==> src/rtl/mips_store_pkg.sv <==
// mips_store_pkg: shared store-path encodings (size codes, lane width, RMW states) and misalignment rule
package mips_store_pkg;
  localparam int LANE_W = 8;
  localparam logic [1:0] SZ_BYTE = 2'b00;
  localparam logic [1:0] SZ_HALF = 2'b01;
  localparam logic [1:0] SZ_WORD = 2'b10;
  typedef enum logic [2:0] {S_IDLE, S_READ, S_WAIT, S_WRITE, S_ERR} state_t;
  // size 11 is reserved and always rejected
  function automatic logic misaligned(logic [1:0] size, logic [1:0] off);
    return size == SZ_HALF ? off[0] : size == SZ_WORD ? off != 2'b00 : size != SZ_BYTE;
  endfunction
endpackage

==> src/rtl/store_lane_merge.sv <==
// store_lane_merge: big-endian merge of a byte/half/word store into an old memory word
// i_old: word read from memory; i_data: register value, low bits stored
// i_size: SZ_BYTE/SZ_HALF/SZ_WORD; i_off: byte address bits [1:0]; o_word: merged word
module store_lane_merge
  import mips_store_pkg::*;
(
  input  logic [31:0] i_old,
  input  logic [31:0] i_data,
  input  logic [1:0]  i_size,
  input  logic [1:0]  i_off,
  output logic [31:0] o_word
);
  // ~off maps byte offset 0 to the most significant lane
  always_comb begin
    o_word = i_old;
    if (i_size == SZ_BYTE) o_word[{~i_off, 3'b000} +: LANE_W] = i_data[LANE_W-1:0];
    else if (i_size == SZ_HALF) o_word[{~i_off[1], 4'b0000} +: 2*LANE_W] = i_data[2*LANE_W-1:0];
    else o_word = i_data;
  end
endmodule

==> src/rtl/store_merge_rmw.sv <==
// store_merge_rmw: narrows a register store to byte/half/word and writes it via read-modify-write
// clk/rst_n: clock, async active-low reset
// req_valid/req_ready/req_addr/req_data/req_size: store request, ready only when idle
// done/misalign: completion pulse, misalign marks a rejected request
// mem_addr/mem_rd_en/mem_rdata/mem_wr_en/mem_wdata: word-addressed memory port without byte enables
module store_merge_rmw
  import mips_store_pkg::*;
#(
  parameter int DATA_W  = 32,
  parameter int ADDR_W  = 32,
  parameter int MEM_LAT = 1
) (
  input  logic              clk,
  input  logic              rst_n,
  input  logic              req_valid,
  output logic              req_ready,
  input  logic [ADDR_W-1:0] req_addr,
  input  logic [DATA_W-1:0] req_data,
  input  logic [1:0]        req_size,
  output logic              done,
  output logic              misalign,
  output logic [ADDR_W-3:0] mem_addr,
  output logic              mem_rd_en,
  input  logic [DATA_W-1:0] mem_rdata,
  output logic              mem_wr_en,
  output logic [DATA_W-1:0] mem_wdata
);
  state_t r_state;
  logic [DATA_W-1:0] r_data;
  logic [1:0] r_size;
  logic [1:0] r_off;
  logic [1:0] r_cnt;
  logic [DATA_W-1:0] w_merged;
  assign req_ready = r_state == S_IDLE;
  store_lane_merge u_merge (
    .i_old (mem_rdata),
    .i_data(r_data),
    .i_size(r_size),
    .i_off (r_off),
    .o_word(w_merged)
  );
  always_ff @(posedge clk or negedge rst_n) begin
    if (!rst_n) begin
      r_state   <= S_IDLE;
      r_data    <= '0;
      r_size    <= '0;
      r_off     <= '0;
      r_cnt     <= '0;
      done      <= 1'b0;
      misalign  <= 1'b0;
      mem_rd_en <= 1'b0;
      mem_wr_en <= 1'b0;
      mem_addr  <= '0;
      mem_wdata <= '0;
    end else begin
      done      <= 1'b0;
      misalign  <= 1'b0;
      mem_rd_en <= 1'b0;
      mem_wr_en <= 1'b0;
      case (r_state)
        S_IDLE: if (req_valid) begin
          r_data   <= req_data;
          r_size   <= req_size;
          r_off    <= req_addr[1:0];
          mem_addr <= req_addr[ADDR_W-1:2];
          if (misaligned(req_size, req_addr[1:0])) begin
            r_state  <= S_ERR;
            done     <= 1'b1;
            misalign <= 1'b1;
          end else if (req_size == SZ_WORD) begin
            r_state   <= S_WRITE;
            mem_wr_en <= 1'b1;
            mem_wdata <= req_data;
            done      <= 1'b1;
          end else begin
            r_state   <= S_READ;
            mem_rd_en <= 1'b1;
          end
        end
        S_READ: begin
          r_state <= S_WAIT;
          r_cnt   <= 2'(MEM_LAT - 1);
        end
        // read data is valid in the last WAIT cycle; merge it straight into the write word
        S_WAIT: if (r_cnt == 2'd0) begin
          r_state   <= S_WRITE;
          mem_wr_en <= 1'b1;
          mem_wdata <= w_merged;
          done      <= 1'b1;
        end else r_cnt <= r_cnt - 2'd1;
        default: r_state <= S_IDLE;
      endcase
    end
  end
endmodule

==> config.mk <==
export PLATFORM = ihp-sg13g2
export DESIGN_NAME = store_merge_rmw
export DESIGN_NICKNAME = d
export VERILOG_FILES = /design/src/rtl/mips_store_pkg.sv /design/src/rtl/store_lane_merge.sv /design/src/rtl/store_merge_rmw.sv
export SDC_FILE = /design/constraint.sdc
export NUM_CORES = 1
export LEC_CHECK = 0
export BUFFER_PORTS_ARGS = -buffer_cell sg13g2_buf_2
export CAP_MARGIN = 20
export CORE_UTILIZATION = 53
export DETAILED_ROUTE_END_ITERATION = 16
export MAX_ROUTING_LAYER = Metal4
export PLACE_DENSITY = 0.81
export SYNTH_ARGS = -nofsm -noshare
export SYNTH_HDL_FRONTEND = slang
export SYNTH_SLANG_ARGS = --single-unit
==> constraint.sdc <==
create_clock -name clk -period 1.3 [get_ports clk]
set_clock_uncertainty 0.05 [all_clocks]
set_input_delay 0.26 -clock clk [delete_from_list [all_inputs] [get_ports clk]]
set_output_delay 0.26 -clock clk [all_outputs]
set_load 0.02 [all_outputs]
==> Yosys cells after proc, flatten, opt, wreduce, memory -nomap -nowiden <==
Index checks and enable logic that the tools add are counted.
{ "op_classes": {"n_addsub": 3, "eq_ne": 10, "shifts": 4, "muxes": 33, "bitwise": 2, "reduce_logical": 11} }
{ "ops": {"columns": ["op", "n"], "rows": [
  ["2-to-1 mux 32 bit", 6],
  ["bitwise mux 32 bit", 2],
  ["one-hot mux 32 bit (2 select lines)", 1],
  ["variable shift 16 x 7 -> 32 bit (first input constant)", 1],
  ["variable shift 8 x 7 -> 32 bit (first input constant)", 1],
  ["variable part select 16 x 7 -> 32 bit", 1],
  ["variable part select 8 x 7 -> 32 bit", 1],
  ["2-to-1 mux 1 bit", 15],
  ["negation 5 -> 7 bit", 2],
  ["2-to-1 mux 3 bit", 3],
  ["one-hot mux 3 bit (3 select lines)", 1],
  ["!= test 2 bit (second input constant)", 4],
  ["nonzero test 2 bit", 4],
  ["AND reduction 2 bit", 3],
  ["AND reduction 5 bit", 1],
  ["== test 2 x 1 -> 1 bit (second input constant)", 2],
  ["zero test 2 bit", 2],
  ["2-to-1 mux 2 bit", 2],
  ["one-hot mux 1 bit (2 select lines)", 2],
  ["one-hot mux 2 bit (2 select lines)", 1],
  ["== test 3 x 1 -> 1 bit (second input constant)", 1],
  ["== test 3 x 2 -> 1 bit (second input constant)", 1],
  ["zero test 3 bit", 1],
  ["== test 2 bit (second input constant)", 1],
  ["other kinds (4)", 4]
]} }
{ "totals": {"ff_bits": 107, "input_bits": 101, "output_inout_bits": 67, "word_cells": 74} }

==> Longest topological paths before layout <==
{ "logic_depth": {"depth_word": 8, "ltp_mapped": 9, "ltp_nobuf": 6} }

==> Modules after synthesis <==
A second synthesis with hierarchy kept.
{ "hier_totals": {"cells_unflattened": 420, "hier_area_um2": 9729.8} }
{ "modules_own_cells": {"columns": ["mod", "instances", "cells_each", "area_each_um2", "seq_area_each_um2"], "rows": [
  ["store_merge_rmw", 1, 284, 8135.7, 5241.8],
  ["store_lane_merge", 1, 136, 1594.0, 0.0]
]} }

==> Worst setup path after synthesis <==
No wires, ideal clock.
{ "synth_timing": {"path_type": "register to register", "startpoint": "register r_state[0]", "endpoint": "register mem_wdata[30]", "setup_ps": 128, "arrival_ps": 974, "required_ps": 1122, "setup_slack_ps": 148, "path_stages_with_launch": 10, "path_buffers": 3, "period_less_slack_ps": 1152, "path_cell_list": "dfrbpq_1 -> buf_8 -> nor3_2 -> nand4_1 -> and2_1 -> buf_8 -> inv_16 -> buf_16 -> o21ai_1 -> o21ai_1"} }
{ "synth_between": {"elab_chain_cells": 3, "word_cells_on_any_way": 9, "classes_between": "eq/ne: 5; mux: 1; reduce/logical: 3"} }
{ "synth_rtl": {"columns": ["item", "line", "text"], "rows": [
  ["start: declaration", "store_merge_rmw.sv:28", "state_t r_state;"],
  ["start signal: assignment", "store_merge_rmw.sv:44", "r_state <= S_IDLE;"],
  ["start signal: assignment", "store_merge_rmw.sv:67", "r_state <= S_ERR;"],
  ["start signal: assignment", "store_merge_rmw.sv:71", "r_state <= S_WRITE;"],
  ["zero test 3 bit *", null, null],
  ["via req_ready", "store_merge_rmw.sv:16", "output logic req_ready,"],
  ["!= test 2 x 1 -> 1 bit (no line), or another cell as far along", null, null],
  ["AND reduction 5 bit (no line)", null, null],
  ["end signal: assignment", "store_merge_rmw.sv:73", "mem_wdata <= req_data;"],
  ["end signal: assignment", "store_merge_rmw.sv:88", "mem_wdata <= w_merged;"],
  ["end: declaration", "store_merge_rmw.sv:26", "output logic [DATA_W-1:0] mem_wdata"]
]} }
Mark *: on every way through the listed nets, which the timed path passes. The rest lies on a longest branch.
A chain may end at the register's enable or synchronous reset.

==> Worst setup path after layout <==
{ "layout_timing": {"startpoint": "register r_off[0]", "endpoint": "register mem_wdata[30]"} }
{ "layout_between": {"elab_chain_cells": 7, "word_cells_on_any_way": 8, "classes_between": "add/sub: 1; shift: 2; mux: 4; bitwise: 1"} }
{ "layout_rtl": {"columns": ["item", "line", "text"], "rows": [
  ["start: declaration", "store_merge_rmw.sv:31", "logic [1:0] r_off;"],
  ["start signal: assignment", "store_merge_rmw.sv:64", "r_off <= req_addr[1:0];"],
  ["NOT 2 bit *", "store_lane_merge.sv:16", "if (i_size == SZ_BYTE) o_word[{~i_off, 3'b000} +: LANE_W] = i_data[LANE_W-1:0];"],
  ["negation 5 -> 7 bit *", "store_lane_merge.sv:16", null],
  ["variable part select 8 x 7 -> 32 bit or variable shift 8 x 7 -> 32 bit (tied branches)", "store_lane_merge.sv:16", null],
  ["bitwise mux 32 bit *", "store_lane_merge.sv:16", null],
  ["2-to-1 mux 32 bit *", "store_lane_merge.sv:16", null],
  ["2-to-1 mux 32 bit *", "store_merge_rmw.sv:85", "S_WAIT: if (r_cnt == 2'd0) begin"],
  ["one-hot mux 32 bit (2 select lines) *", "store_merge_rmw.sv:60", "case (r_state)"]
]} }
Mark *: on every way between the ends. The rest lies on a longest branch, timed or not. The select of a mux whose other input is x is not followed.

==> reports/metrics.csv <==
metric,value,unit
"Max FO, Critical Path",8,
final core occ,66.4,%
failing checks,max-fanout violations,
#FFs+latches synth,107,
Netlist cell types,28,
post-DP HPWL,17.6,mm
root buffer cell,buf_4,
RSZ-0062 raised after global routing,false,
DRC viols,0,
Internal,10300,uW
Achievable Freq,836,MHz
via count,4401,
Worst Tran Pin Value,0.213,ns
period utilization,92.0,%
Post-Syn Area per Cell,19.5,um2
Worst Hold Class,in -> reg,
Clock Latency Late Sink,0.34,ns
worst setup path category,reg -> reg,
WP data arrival,1.36,ns
critical path required time,1.46,ns
Seq. cell area,5250,um2
largest net degree at the start of global routing,17,
total power divided by cell area,1260,nW/um2
status,finished with violations,
Flop pwr share,50.4,%
fin nets,817,
number of H-tree levels,4,
pins over their fanout limit,1,
routed length on Metal3,8.77,mm
# fillers,865,
Synthesis Warnings,1,
Initial Util,54.1,%
Metal2 WL,12.4,mm
"Cell Area, Synth",9590,um2
Metal4 Routed Length,745,um
Die Area,28700,um2
tap cells,0,
MaxCap Viol Count,0,
R2R setup slack,0.10,ns
Clock Pin Slew Worst Setup and Hold Paths,0.04,ns
Max VDD drop,0.00942,V
core area,17700,um2
Chip Height,170,um
GPL Wtd Cong,0.679,
"most common cell after layout, fill and taps aside",buf_2,
post-synth net total,594,
# rows,35,
initial detailed-routing violation count,369,
GRT Total Usage,14.3,%
multi-input logic area,3680,um2
GRT overflow,0,
Final Hold Fails,0,
Pleak,0.455,uW
Avg WL per Cell,30.5,um
# IOs,168,
Relative slew margins,91.5,%
final setup vio count,0,
DRT Pass-1 Iters,4,
Cells after Synth,493,
Antenna Cells,0,
count of input and output buffers,167,
ANT nets after route,0,
Clock Path Buffers,2,
Final min period,1.20,ns
Comb power frac,38.0,%
CP startpoint kind,register,
Clk pwr share,11.7,%
Sw Pwr,4520,uW
"Area growth, synth to finish",22.8,%
post-synthesis sequential area ratio,54.7,%
setup_tns,0,ns
Slew Limit Fails,0,
first-pass GRT wire length,33.0,mm
share of post-route cells with drive strength above 1,30.7,%
Final Non-Filler Cells,719,
clk sinks,107,
switching power share of the total,30.5,%
antenna violations before repair,0,
Via density,6.12,
most frequent cells in the layout,"buf_2, dfrbpq_1, mux2_1",
die width,170,um
Detailed Route WL,21.9,mm
CTS tree,built,
placed cell count,692,
CP endpoint kind,register,
Num CTS Buffers,17,
vias in the first global route,4558,
## what timing repair did
item	in CTS	in global routing
resized for setup	0	11
endpoints found under the setup margin	0	50
setup buffers	0	5
hold buffers	0	0
## state kept, by name, indices dropped and copies added (netlist names)
signal and flops:
done 1, mem_addr 30, mem_rd_en 1, mem_wdata 32, mem_wr_en 1, misalign 1
r_cnt 2, r_data 32, r_off 2, r_size 2, r_state 3
## per-layer routing
layer   GRT usage (%)  vias up  share of wire, %
Metal1              -     2228                 -
Metal2           27.8     2055                57
Metal3           14.8      118                40
Metal4              0        0               3.4
Metal5              -        -                 0
## worst max-delay path, cell delays in order (launching register included)
cell and delay (ns):
dfrbpq_1 0.24, nor2_1 0.09, buf_4 0.14, mux2_1 0.17, or2_1 0.10, a221oi_1 0.18
o21ai_1 0.10
## layout make-up
type	instances	share of cell area [%]
repair buffers	242	18.8
inverters	33	1.77
flip-flops and latches	107	44.6
multi-input cells	315	31.3
clock inverters	5	0.231
clock buffers	17	3.33
## cells in the mapped netlist
library cell	instances	area (um2)
buf_4	3	43.5
buf_16	2	90.7
inv_16	1	34.5
dfrbpq_1	107	5240
nor2_1	20	145
buf_8	4	94.3
or2_1	8	72.6
nor3_1	2	18.1
nand3b_1	3	38.1
a21oi_1	27	245
a22oi_1	8	86.8
a21oi_2	1	14.5
nand4_1	1	10.9
mux2_1	89	1610
nor2b_1	6	54.4
nor2_2	1	10.9
nand2_1	30	218
nor3_2	1	16.3
nand3_1	1	9.07
and2_1	2	18.1
buf_2	16	145
inv_1	32	174
buf_1	13	94.3
nor2b_2	1	12.7
a21o_1	2	25.4
a221oi_1	8	116
nand2b_1	19	172
o21ai_1	85	771
## logic make-up after synthesis
family	synth area share (%)
muxes	16.8
AOI/OAI and AO/OA	13.1
and+or+nand+nor	8.31
DFF	54.7
buffers and inverters	7.06
## metrics by stage
step	hold slack (ns)	instance area [um2]	power [uW]	setup slack (ns)
2_1_floorplan	0.212	9590	11200	0.148
3_5_place_dp	0.227	11300	13000	0.0270
5_1_grt	0.00524	11800	15600	0.00388
3_3_place_gp	0.224	11300	12800	0.0504
4_1_cts	0.0495	11700	14800	0.0313
6_report	0.0640	11800	14800	0.104
## power groups by stage
stage / Clock, uW / Combinational (uW) / Sequential [uW]
final: 1730 / 5640 / 7470
after global routing: 1890 / 6110 / 7610
after CTS: 1760 / 5550 / 7470
after detailed placement: 0 / 5520 / 7520
after global placement: 0 / 5360 / 7480
after floorplan: 0 / 3440 / 7730
## final timing paths
path / from / end / cells after the start
min in group asynchronous: rst_n / mem_addr[7] / 1
max reg2reg: r_off[0] / mem_wdata[30] / 6
min reg2reg: mem_wdata[4] / mem_wdata[4] / 2
max in group asynchronous: rst_n / r_state[1] / 3
min: req_addr[20] / mem_addr[18] / 2
max: r_off[0] / mem_wdata[30] / 6
Power figures use the tool's default switching activity.
